--- config.mk ---
export PLATFORM = asap7
export DESIGN_NAME = sv_rebuild18
export DESIGN_NICKNAME = d
export VERILOG_FILES = /design/src/rtl/sv_rebuild_pkg.sv /design/src/rtl/sv_rebuild_cell.sv /design/src/rtl/sv_rebuild18.sv
export SDC_FILE = /design/constraint.sdc
export NUM_CORES = 1
export LEC_CHECK = 0
export BUFFER_PORTS_ARGS = -buffer_cell BUFx3_ASAP7_75t_R
export CORE_MARGIN = 1
export CORE_UTILIZATION = 55
export CORNER = BC
export DETAILED_ROUTE_END_ITERATION = 10
export PLACE_DENSITY = 0.74
export REMOVE_ABC_BUFFERS = 1
export SLEW_MARGIN = 20
export SYNTH_ARGS = -nofsm -noshare
export SYNTH_HDL_FRONTEND = slang
export SYNTH_SLANG_ARGS = --single-unit
--- constraint.sdc ---
# times in ps, capacitances in fF
create_clock -name clk -period 685 [get_ports clk]
set_input_delay 137 -clock clk [delete_from_list [all_inputs] [get_ports clk]]
set_output_delay 137 -clock clk [all_outputs]
set_load 0.5 [all_outputs]
--- src/rtl/sv_rebuild_pkg.sv ---
// Shared defaults, per-element state encoding and the popcount helper for the
// 18-element DAC state-vector rebuilder.
package sv_rebuild_pkg;

   localparam int unsigned DefaultN       = 18;
   localparam int unsigned DefaultHoldMin = 4;
   localparam int unsigned DefaultHw      = 3;

   // 2'b11 is unused and recovers to StOff.
   typedef enum logic [1:0] {
      StOff  = 2'b00,
      StHold = 2'b01,
      StOn   = 2'b10
   } el_state_e;

   function automatic logic [4:0] popcount(input logic [DefaultN-1:0] v);
      logic [4:0] c;
      c = '0;
      for (int i = 0; i < DefaultN; i++) begin
         c = c + 5'(v[i]);
      end
      return c;
   endfunction

endpackage

--- src/rtl/sv_rebuild_cell.sv ---
// One DAC element: OFF / HOLD / ON state machine with a minimum on-time counter
// and a sticky clear-pending flag.
module sv_rebuild_cell
   import sv_rebuild_pkg::*;
#(
   parameter int unsigned HOLD_MIN = DefaultHoldMin,
   parameter int unsigned HW       = DefaultHw
) (
   input  logic clk,
   input  logic rstn,
   input  logic clk_en,
   input  logic st,
   input  logic cl,
   output logic sv,
   output logic pend,
   output logic sv_next
);

   localparam logic [HW-1:0] Reload = HW'(HOLD_MIN - 1);

   el_state_e     state_q, state_d;
   logic [HW-1:0] cnt_q, cnt_d;
   logic          pend_q, pend_d;
   logic          sv_q;

   always_comb begin
      state_d = state_q;
      cnt_d   = cnt_q;
      pend_d  = pend_q;
      case (state_q)
         StOff: begin
            if (st) begin
               state_d = StHold;
               cnt_d   = Reload;
               pend_d  = cl;
            end
         end
         StHold: begin
            if (st) begin
               cnt_d  = Reload;
               pend_d = cl;
            end else if (cnt_q != '0) begin
               cnt_d  = cnt_q - 1'b1;
               pend_d = pend_q | cl;
            end else if (pend_q || cl) begin
               state_d = StOff;
               pend_d  = 1'b0;
            end else begin
               state_d = StOn;
            end
         end
         StOn: begin
            if (st) begin
               // A simultaneous clear re-arms and releases after the hold.
               state_d = StHold;
               cnt_d   = Reload;
               pend_d  = cl;
            end else if (cl) begin
               state_d = StOff;
            end
         end
         default: begin
            state_d = StOff;
            cnt_d   = '0;
            pend_d  = 1'b0;
         end
      endcase
   end

   assign sv_next = (state_d == StHold) || (state_d == StOn);

   always_ff @(posedge clk or negedge rstn) begin
      if (!rstn) begin
         state_q <= StOff;
         cnt_q   <= '0;
         pend_q  <= 1'b0;
         sv_q    <= 1'b0;
      end else if (clk_en) begin
         state_q <= state_d;
         cnt_q   <= cnt_d;
         pend_q  <= pend_d;
         sv_q    <= sv_next;
      end
   end

   assign sv   = sv_q;
   assign pend = pend_q;

endmodule

--- src/rtl/sv_rebuild18.sv ---
// Top level: N independent element cells plus the registered active-element count.
module sv_rebuild18
   import sv_rebuild_pkg::*;
#(
   parameter int unsigned N        = DefaultN,
   parameter int unsigned HOLD_MIN = DefaultHoldMin,
   parameter int unsigned HW       = DefaultHw
) (
   input  logic         clk,
   input  logic         rstn,
   input  logic         clk_en,
   input  logic [N-1:0] ST,
   input  logic [N-1:0] CL,
   output logic [N-1:0] SV,
   output logic [N-1:0] PEND,
   output logic [4:0]   ACT
);

   logic [N-1:0] sv_next;

   for (genvar i = 0; i < N; i++) begin : g_cell
      sv_rebuild_cell #(
         .HOLD_MIN (HOLD_MIN),
         .HW       (HW)
      ) u_cell (
         .clk     (clk),
         .rstn    (rstn),
         .clk_en  (clk_en),
         .st      (ST[i]),
         .cl      (CL[i]),
         .sv      (SV[i]),
         .pend    (PEND[i]),
         .sv_next (sv_next[i])
      );
   end

   // Counted from next-state so ACT and SV move on the same edge.
   always_ff @(posedge clk or negedge rstn) begin
      if (!rstn) begin
         ACT <= '0;
      end else if (clk_en) begin
         ACT <= popcount(DefaultN'(sv_next));
      end
   end

endmodule

==> qor.yml, run 1 <==
dp.cells: 1234
cts-root-buf: "BUFx4"
wl_m3_um: 1100
yosysTopAreaCell: "DFFASRHQNx1"
instances_no_fill: 1264
synth.most_common_cell: "INVx1"
arrival_ps: 668
gp_congestion: 0.565
synth.distinct_cells: 41
regArea_sq_um: 49.7
post_cts_resize_count: 0
finalSetupViolations: 0
grt_overflow: 0
crit_fanout: 9
cts_buffers: 17
die_area_sq_um: 294
synthSimpleGateAreaFrac_pct: 17.5
crit_path_frequent_cell: "FAx1"
multi_input_area_sq_um: 62.2
area_growth_pct: 11.8
yosys.area_share.adder_pct: 2.04
first_global_vias: 8086
end_kind: "flip-flop"
fp.dieW_um: 17.2
grt_max_degree: 81
slowest_stage: "FAx1"
m2Wirelength_um: 883
synth_area_sq_um: 126
ant_nets: 0
relSlewSlack_pct: 27.1
cts_htree_levels: 4
yosysWarningCount: 1
drt_iter0_markers: 219
start_util_pct: 56.2
core_sq_um: 225
ys_dominant_reg_cell: "DFFASRHQNx1"
syn_inst: 1002
drcViolationCount: 0
layout.nets: 1194
drive_gt1_share_pct: 21.1
slew_viol_final: 0
io_pins: 80
nFillCells: 1255
synth_xor_area_share_pct: 0.762
ys_top_cells_by_area: "DFFASRHQNx1 (39%), AO21x1 (10%), INVx1 (5.9%)"
synth_comb_area_leader: "compound AO/OA/AOI/OAI gates"
startpoint_type: "input port"
synth-compound-area-share_pct: 28.9
power_density_nw_per_um2: 12800
grt_pass1_wl_um: 3760
tightest_slew_ps: 233
irDropWorstVdd_mv: 7.87
clk_pin_slew_ps: 11
wirelength_um: 2250
rsz0062_at_grt: "no"
dpl_cell_area_sq_um: 136
rows: 55
tritoncts: "built"
die_h_um: 17.2
finClkSkew_ps: 5.29
yosysTopAreaCellShare_pct: 39.3
fmax_mhz: 1600
cts_hold_buf: 0
leakage_nw: 73.2
antenna_cells: 0
vias_per_cell: 7.21
ys_seq_area_share_pct: 39.3
track_usage_pct: 9.33
path_cells: "BUFx3 > OR5x1 > OA21x2 > OA21x2 > FAx1 > FAx1 > INVx1 > FAx1 > INVx1 > FAx1 > INVx1 > FAx1 > AO31x2 > FAx1 > XNOR2x2 > XNOR2x2 > AO21x1"
clockBufferDepth: 2
portBuffers: 79
min_period_over_period_pct: 91.4
hp-class: "reg -> reg"
crit_type: "in -> reg"
cp.required_ps: 727
clock_latency_ps: 63
status: "completed"
maxCapViolations: 0
routedWlPerCell_um: 1.78
post-dp-hpwl_um: 1620
synth-seq-cells: 131
synth_common_cells: "INVx1 (171), AO21x1 (151), DFFASRHQNx1 (131)"
slowest_delay_ps: 74
async_reset_ff_share_pct: 100
design_area_sq_um: 141
wl_m4_um: 221
vias: 9115
first_pass_iters: 4
min_period_ps: 626
clock_sinks: 131
hold_violations: 0
cts_setup_buffers: 0
syn_area_per_cell_sq_um: 0.126
-- worst max-delay path: cells and delay by family --
kind	cells	cell delay, ps
AND/OR/NAND/NOR	1	43
AO/OA/AOI/OAI	4	83
adder cells (fa/ha/maj)	6	290
XOR/XNOR	2	51
buffers and inverters	4	60
-- power breakdown --
group	internal [mW]	total (mW)	switching, mW
clock network	0.207	0.326	0.119
logic	0.540	1.01	0.473
registers	0.365	0.467	0.102
total	1.11	1.81	0.694
-- cells in the final DEF, fill, tap and decap left out, types with 26 or more instances in the layout --
cell type,Yosys,routed
AND2x2,33,33
AND3x1,27,27
AO21x1,151,151
AOI21x1,43,43
AOI22x1,26,26
BUFx3,4,84
DFFASRHQNx1,131,131
INVx1,171,171
NAND2x1,54,54
NOR2x1,33,33
OA21x2,65,65
OR3x1,53,53
TIEHIx1,1,131
-- final timing paths --
path | startpoint | to | slack [ps] | depth (start not counted)
max | ST[5] | ACT[2] | 59 | 17
min | g_cell[1].u_cell.cnt_q[2] | g_cell[1].u_cell.cnt_q[2] | 37 | 1
max reg2reg | g_cell[5].u_cell.cnt_q[0] | ACT[2] | 85 | 17
min reg2reg | g_cell[1].u_cell.cnt_q[2] | g_cell[1].u_cell.cnt_q[2] | 37 | 1
max in group asynchronous | rstn | g_cell[10].u_cell.cnt_q[1] | 454 | 2
min in group asynchronous | rstn | g_cell[13].u_cell.cnt_q[0] | 90 | 1
-- kinds of logic after synthesis --
logic type               after synthesis
buffers and inverters                264
XOR/XNOR                               6
AND/OR/NAND/NOR                      243
AO/OA/AOI/OAI                        344
other                                  1
adder cells (fa/ha/maj)               13
flip-flops                           131
-- stage by stage --
stage | util [%] | hold slack, ps | setup slack [ps] | total power [mW] | setup TNS [ps]
after floorplan | - | 35.3 | 52.8 | 1.34 | 0
after global placement | 60.4 | 36.9 | 10.4 | 1.47 | 0
after detailed placement | 60.4 | 37.1 | -0.0506 | 1.49 | -0.0506
after CTS | 62.9 | 37.4 | 57.8 | 1.81 | 0
after global routing | 62.9 | 38.3 | 39.4 | 1.88 | 0
final | 62.9 | 37.0 | 59.1 | 1.81 | 0
-- sequential cells by signal (all words and copies together), names as in the netlist --
register               count
g_cell.u_cell.state_q     36
ACT                        5
g_cell.u_cell.sv          18
g_cell.u_cell.cnt_q       54
g_cell.u_cell.pend        18
-- layout make-up --
cell class,count,share of cell area (%)
tie,131,4.06
tap,110,2.27
inverter,172,5.34
clock buffer,25,3.54
sequential,131,35.2
clock inverter,5,0.310
multi-input combinational,606,44.1
timing repair buffer,84,5.21
-- routing by layer --
| layer | track usage, % | part of all wire, % |
|---|---|---|
| M7 | 0 | 0 |
| M6 | 0 | 0 |
| M5 | 2.09 | 2.1 |
| M4 | 2.83 | 9.8 |
| M3 | 17.9 | 49 |
| M2 | 23.1 | 39 |
(Power assumes the default switching activity.)
==> inputs of run 2 (changes only) <==
ABC_AREA = 1   (was not set)
REMOVE_ABC_BUFFERS = not set   (was 1)
SKIP_LAST_GASP = 1   (was not set)
==> run 2 against run 1 <==
Via count decreased by 7.0%. Combinational power fell by 9%. Critical path depth increased by 2. Fmax grew 9.8%. Critical endpoint unchanged. Flip-flop and latch count is the same. Clock power down 5%. Die area shrank 1.1%. Critical path type unchanged. Design area rose by 0.29%. Non-clock buffer count shrank 3. Power shrank 8.9%. Global-route usage decreased by 0.34 points. Largest cell class unchanged.
==> qor.yml, run 2 <==
syn_inst: 972
arrival_ps: 614
power_density_nw_per_um2: 11600
grt_overflow: 0
hold_slack_ps: 36.5
syn_area_per_cell_sq_um: 0.128
drt_iter0_markers: 133
instances_no_fill: 1269
relSlewSlack_pct: 40.3
dp.cells: 1236
finalSetupViolations: 0
cts_hold_buf: 0
largestRegisters: "g_cell.u_cell.cnt_q: 54 flops, g_cell.u_cell.state_q: 36 flops"
synth.most_common_cell: "INVx1"
synth_area_sq_um: 125
fmax_mhz: 1750
ys_top_cells_by_area: "DFFASRHQNx1 (40%), INVx1 (6.6%), AO21x1 (6.2%)"
design_area_sq_um: 142
setup_slack_ps: 115
dpl_cell_area_sq_um: 136
clock_latency_ps: 62
min_period_ps: 570
grt_max_degree: 89
finalPower_mw: 1.65
hp-class: "reg -> reg"
layout.nets: 1197
tightest_slew_ps: 191
io_pins: 80
fp.dieW_um: 17.1
top_register: "g_cell.u_cell.cnt_q"
crit_type: "in -> reg"
gp_congestion: 0.541
yosysTopAreaCell: "DFFASRHQNx1"
rows: 55
cts-root-buf: "BUFx4"
start_util_pct: 56.0
rsz0062_at_grt: "no"
routedWlPerCell_um: 1.64
drcViolationCount: 0
portBuffers: 79
post_cts_resize_count: 0
leakage_nw: 71.4
synth.distinct_cells: 42
mostFrequentLayoutCells: "INVx1 (187), DFFASRHQNx1 (131), TIEHIx1 (131)"
post-dp-hpwl_um: 1540
yosysTopAreaCellShare_pct: 39.8
async_reset_ff_share_pct: 100
end_kind: "flip-flop"
startpoint_type: "input port"
finClkSkew_ps: 4.23
vias: 8478
cts_setup_buffers: 0
yosysWarningCount: 1
die_area_sq_um: 291
clockBufferDepth: 2
ys_dominant_reg_cell: "DFFASRHQNx1"
ys_seq_area_share_pct: 39.8
first_global_vias: 7870
area_growth_pct: 13.4
wirelength_um: 2080
clk_pin_slew_ps: 13
cts_htree_levels: 4
tns_ps: 0
cts_buffers: 17
core_sq_um: 223
grt_pass1_wl_um: 3460
crit_fanout: 4
largest_reg_flops: 54
min_period_over_period_pct: 83.2
dp_slack_ps: 53.9
track_usage_pct: 8.99
final_common_cell: "INVx1"
cp.required_ps: 729
r2r_setup_slack_ps: 149
irDropWorstVdd_mv: 8.64
first_pass_iters: 4
tritoncts: "built"
antenna_cells: 0
die_h_um: 17.1
slew_viol_final: 0
hold_violations: 0
clock_sinks: 131
ant_nets: 0
maxCapViolations: 0
status: "completed"
vias_per_cell: 6.68
drive_gt1_share_pct: 23.4
postLayoutCoreUtil_pct: 63.5
synth-seq-cells: 131
synth_common_cells: "INVx1 (187), DFFASRHQNx1 (131), AO21x1 (89)"
==> run 2: cell families after synthesis <==
family / count (synthesis) / synth area share, %
simple gates: 282 / 21.1
compound gates: 285 / 25.3
fa+ha+maj: 12 / 1.96
xor+xnor: 7 / 0.900
other cells: 1 / 0.0351
buf+inv: 254 / 10.8
flops: 131 / 39.8
==> run 2: layout make-up <==
type,count,area [sq um]
Fill cell,1223,81.4
Multi-Input combinational cell,586,61.6
Sequential cell,131,49.7
Inverter,198,8.88
Timing Repair Buffer,81,7.32
Tie cell,131,5.73
Clock buffer,23,4.33
Tap cell,110,3.21
Clock inverter,9,0.846
==> run 2: worst max-delay path, stage by stage <==
cell	delay, ps
BUFx3	13
INVx1	9
AND4x1	28
INVx1	9
OA211x2	30
AOI21x1	15
FAx1	52
FAx1	53
INVx1	15
FAx1	32
INVx1	13
FAx1	37
INVx1	14
FAx1	62
INVx1	18
OAI21x1	13
FAx1	19
XOR2x2	30
AO21x1	12
==> run 2: path summary, 6_finish.rpt <==
check	from	endpoint	depth (start not counted)
min in group asynchronous	rstn	g_cell[15].u_cell.cnt_q[2]	1
max reg2reg	g_cell[15].u_cell.state_q[0]	ACT[2]	20
max	ST[7]	ACT[2]	19
max in group asynchronous	rstn	g_cell[16].u_cell.sv	2
min	g_cell[14].u_cell.cnt_q[2]	g_cell[14].u_cell.cnt_q[2]	1
min reg2reg	g_cell[14].u_cell.cnt_q[2]	g_cell[14].u_cell.cnt_q[2]	1
==> run 2: power by group <==
part / switching [mW] / internal [mW] / leakage [nW]
logic: 0.479 / 0.443 / 51.4
clock network: 0.127 / 0.183 / 4.71
registers: 0.0690 / 0.344 / 15.3
==> run 2: routing by layer <==
| layer | global-route usage (%) | vias to the layer above | wire [um] | part of all wire, % |
|---|---|---|---|---|
| M6 | 0 | 0 | 0 | 0 |
| M4 | 2.66 | 63 | 171 | 8.2 |
| M1 | - | 3306 | - | - |
| M7 | 0 | - | 0 | 0 |
| M2 | 21.2 | 4744 | 814 | 39 |
| M5 | 2.50 | 0 | 63 | 3.0 |
| M3 | 17.8 | 365 | 1030 | 49 |
==> inputs of run 3 (changes only) <==
clock period = 580 ps   (was 685 ps; I/O delays follow)
==> run 3 against run 2 <==
Sequential power rose by 18%. Design area is 0.49% higher. Wire length increased by 1.3%. Die area stayed put. Setup slack got worse by 54 ps. Count of clock-buffer cells in the layout fell by 3. Critical path depth unchanged. Largest cell class unchanged. Highest routed layer unchanged.
==> qor.yml, run 3 (synthesized netlist as in run 2, its figures left out) <==
die_h_um: 17.1
internal-power_mw: 1.16
leakage_nw: 71.9
seqPwrFrac_pct: 24.8
start_util_pct: 56.0
r2r_start: "g_cell[15].u_cell.state_q[0]"
slew_viol_final: 0
crit_type: "in -> reg"
portBuffers: 79
core_sq_um: 223
tritoncts: "built"
cts_setup_buffers: 0
mostFrequentLayoutCells: "INVx1 (187), DFFASRHQNx1 (131), TIEHIx1 (131)"
clk_pin_slew_ps: 13
cp-startpoint: "ST[7]"
finalSetupViolations: 0
crit_family: "adder cells"
arrival_ps: 563
nFillCells: 1245
relSlewSlack_pct: 39.8
final_common_cell: "INVx1"
instances_no_fill: 1272
startpoint_type: "input port"
r2r_setup_slack_ps: 68
area_growth_pct: 14.0
cts_htree_levels: 4
post_cts_resize_count: 0
cts_buffers: 17
power_switching_mw: 0.808
grt_overflow: 0
r2r-end: "ACT[2]"
top_register: "g_cell.u_cell.cnt_q"
setup_slack_ps: 60.8
p_comb_share_pct: 56.8
drt_iter0_markers: 138
io_pins: 80
endpoint: "ACT[2]"
dpl_cell_area_sq_um: 136
gp_congestion: 0.552
dp_slack_ps: -0.402
clock_sinks: 131
fmax_mhz: 1930
p_sw_share_pct: 41.1
largestRegisters: "g_cell.u_cell.cnt_q: 54 flops, g_cell.u_cell.state_q: 36 flops"
crit_fanout: 4
grt_max_degree: 92
first_global_vias: 7861
status: "completed"
vias: 8479
hold_violations: 0
power_density_nw_per_um2: 13800
antenna_cells: 0
path_cells: "BUFx3 > INVx1 > AND4x1 > INVx1 > OA211x2 > AOI21x1 > FAx1 > FAx1 > INVx1 > FAx1 > INVx1 > FAx1 > INVx1 > FAx1 > INVx1 > OAI21x1 > FAx1 > XOR2x2 > AO21x1"
fp.dieW_um: 17.1
worst_r2r_path_depth: 20
dp.cells: 1238
min_period_over_period_pct: 89.5
maxCapViolations: 0
clkPwrFrac_pct: 18.4
min_period_ps: 519
hold_path.startpoint: "g_cell[14].u_cell.cnt_q[2]"
design_area_sq_um: 142
crit_cells: 19
layout.nets: 1200
rsz0062_at_grt: "no"
ant_nets: 0
drcViolationCount: 0
track_usage_pct: 9.12
first_pass_iters: 4
wirelength_um: 2100
clockBufferDepth: 2
routedWlPerCell_um: 1.65
crit_buf_inv: 7
vias_per_cell: 6.67
tightest_slew_ps: 193
finClkSkew_ps: 4.51
end_kind: "flip-flop"
post-dp-hpwl_um: 1570
hp-class: "reg -> reg"
drive_gt1_share_pct: 23.6
clock_latency_ps: 63
grt_pass1_wl_um: 3510
slowest_stage: "FAx1"
cts-root-buf: "BUFx4"
largest_reg_flops: 54
die_area_sq_um: 291
rows: 55
cp.required_ps: 623
finalPower_mw: 1.97
slowest_delay_ps: 52
irDropWorstVdd_mv: 7.97
cts_hold_buf: 0
-- run 3: cell types whose count changed in the layout (fill, tap and decap cells not counted), sizes merged --
cell,delta
INV,+2
CKINVDC,+1
-- run 3: worst register-to-register path, stage delays in order, from the launching register on --
cell and delay (ps):
DFFASRHQNx1 70, NOR2x2 20, AND2x2 20, AND3x1 13
AND3x1 13, OAI22x1 17, OAI21x1 21, FAx1 41
INVx1 14, FAx1 30, INVx1 13, FAx1 29
INVx1 12, FAx1 40, INVx1 15, FAx1 41
INVx1 15, OAI21x1 12, FAx1 19, XOR2x2 29
AO21x1 12
-- run 3: worst min-delay path by stage --
stage | to | slack [ps] | cells after the start
after CTS | g_cell[14].u_cell.cnt_q[2] | 37 | 1
final | g_cell[14].u_cell.cnt_q[2] | 36 | 1
after detailed placement | g_cell[14].u_cell.cnt_q[2] | 37 | 1
after global routing | g_cell[14].u_cell.cnt_q[2] | 38 | 1
after global placement | g_cell[14].u_cell.cnt_q[2] | 36 | 1
after floorplan | g_cell[14].u_cell.cnt_q[2] | 35 | 1
-- run 3: final cells by class --
| class | count | area, sq um | area share (%) |
|---|---|---|---|
| clock inverters | 12 | 1.31 | 0.923 |
| inverters | 198 | 8.88 | 6.24 |
| flip-flops and latches | 131 | 49.7 | 34.9 |
| well taps | 110 | 3.21 | 2.26 |
| multi-input cells | 586 | 61.6 | 43.3 |
| repair buffers | 84 | 7.87 | 5.54 |
| tie cells | 131 | 5.73 | 4.03 |
| clock buffers | 20 | 4.01 | 2.82 |
-- run 3: per-layer routing --
layer  share of wire, %  vias to the layer above  GRT usage, %  routed length (um)
M1                    -                     3312             -                   -
M2                   39                     4720          21.6                 817
M3                   50                      380          18.3                1050
M4                  8.4                       67          2.75                 176
M5                  2.7                        0          2.14                  57
M6                    0                        0             0                   0
M7                    0                        -             0                   0
-- run 3: power groups by stage --
stage / Combinational, mW / Sequential [mW] / Clock (mW)
2_1_floorplan: 1.01 / 0.474 / 0
3_3_place_gp: 1.11 / 0.494 / 0
3_5_place_dp: 1.12 / 0.494 / 0
4_1_cts: 1.12 / 0.488 / 0.366
5_1_grt: 1.17 / 0.493 / 0.377
6_report: 1.12 / 0.487 / 0.363
-- run 3: metrics by stage --
step	hold WS [ps]	utilization [%]	TNS, ps
4_1_cts	36.5	63.5	0
3_3_place_gp	35.9	61.1	0
3_5_place_dp	36.5	61.1	-0.402
6_report	36.5	63.8	0
5_1_grt	37.6	63.8	0
2_1_floorplan	34.9	-	0
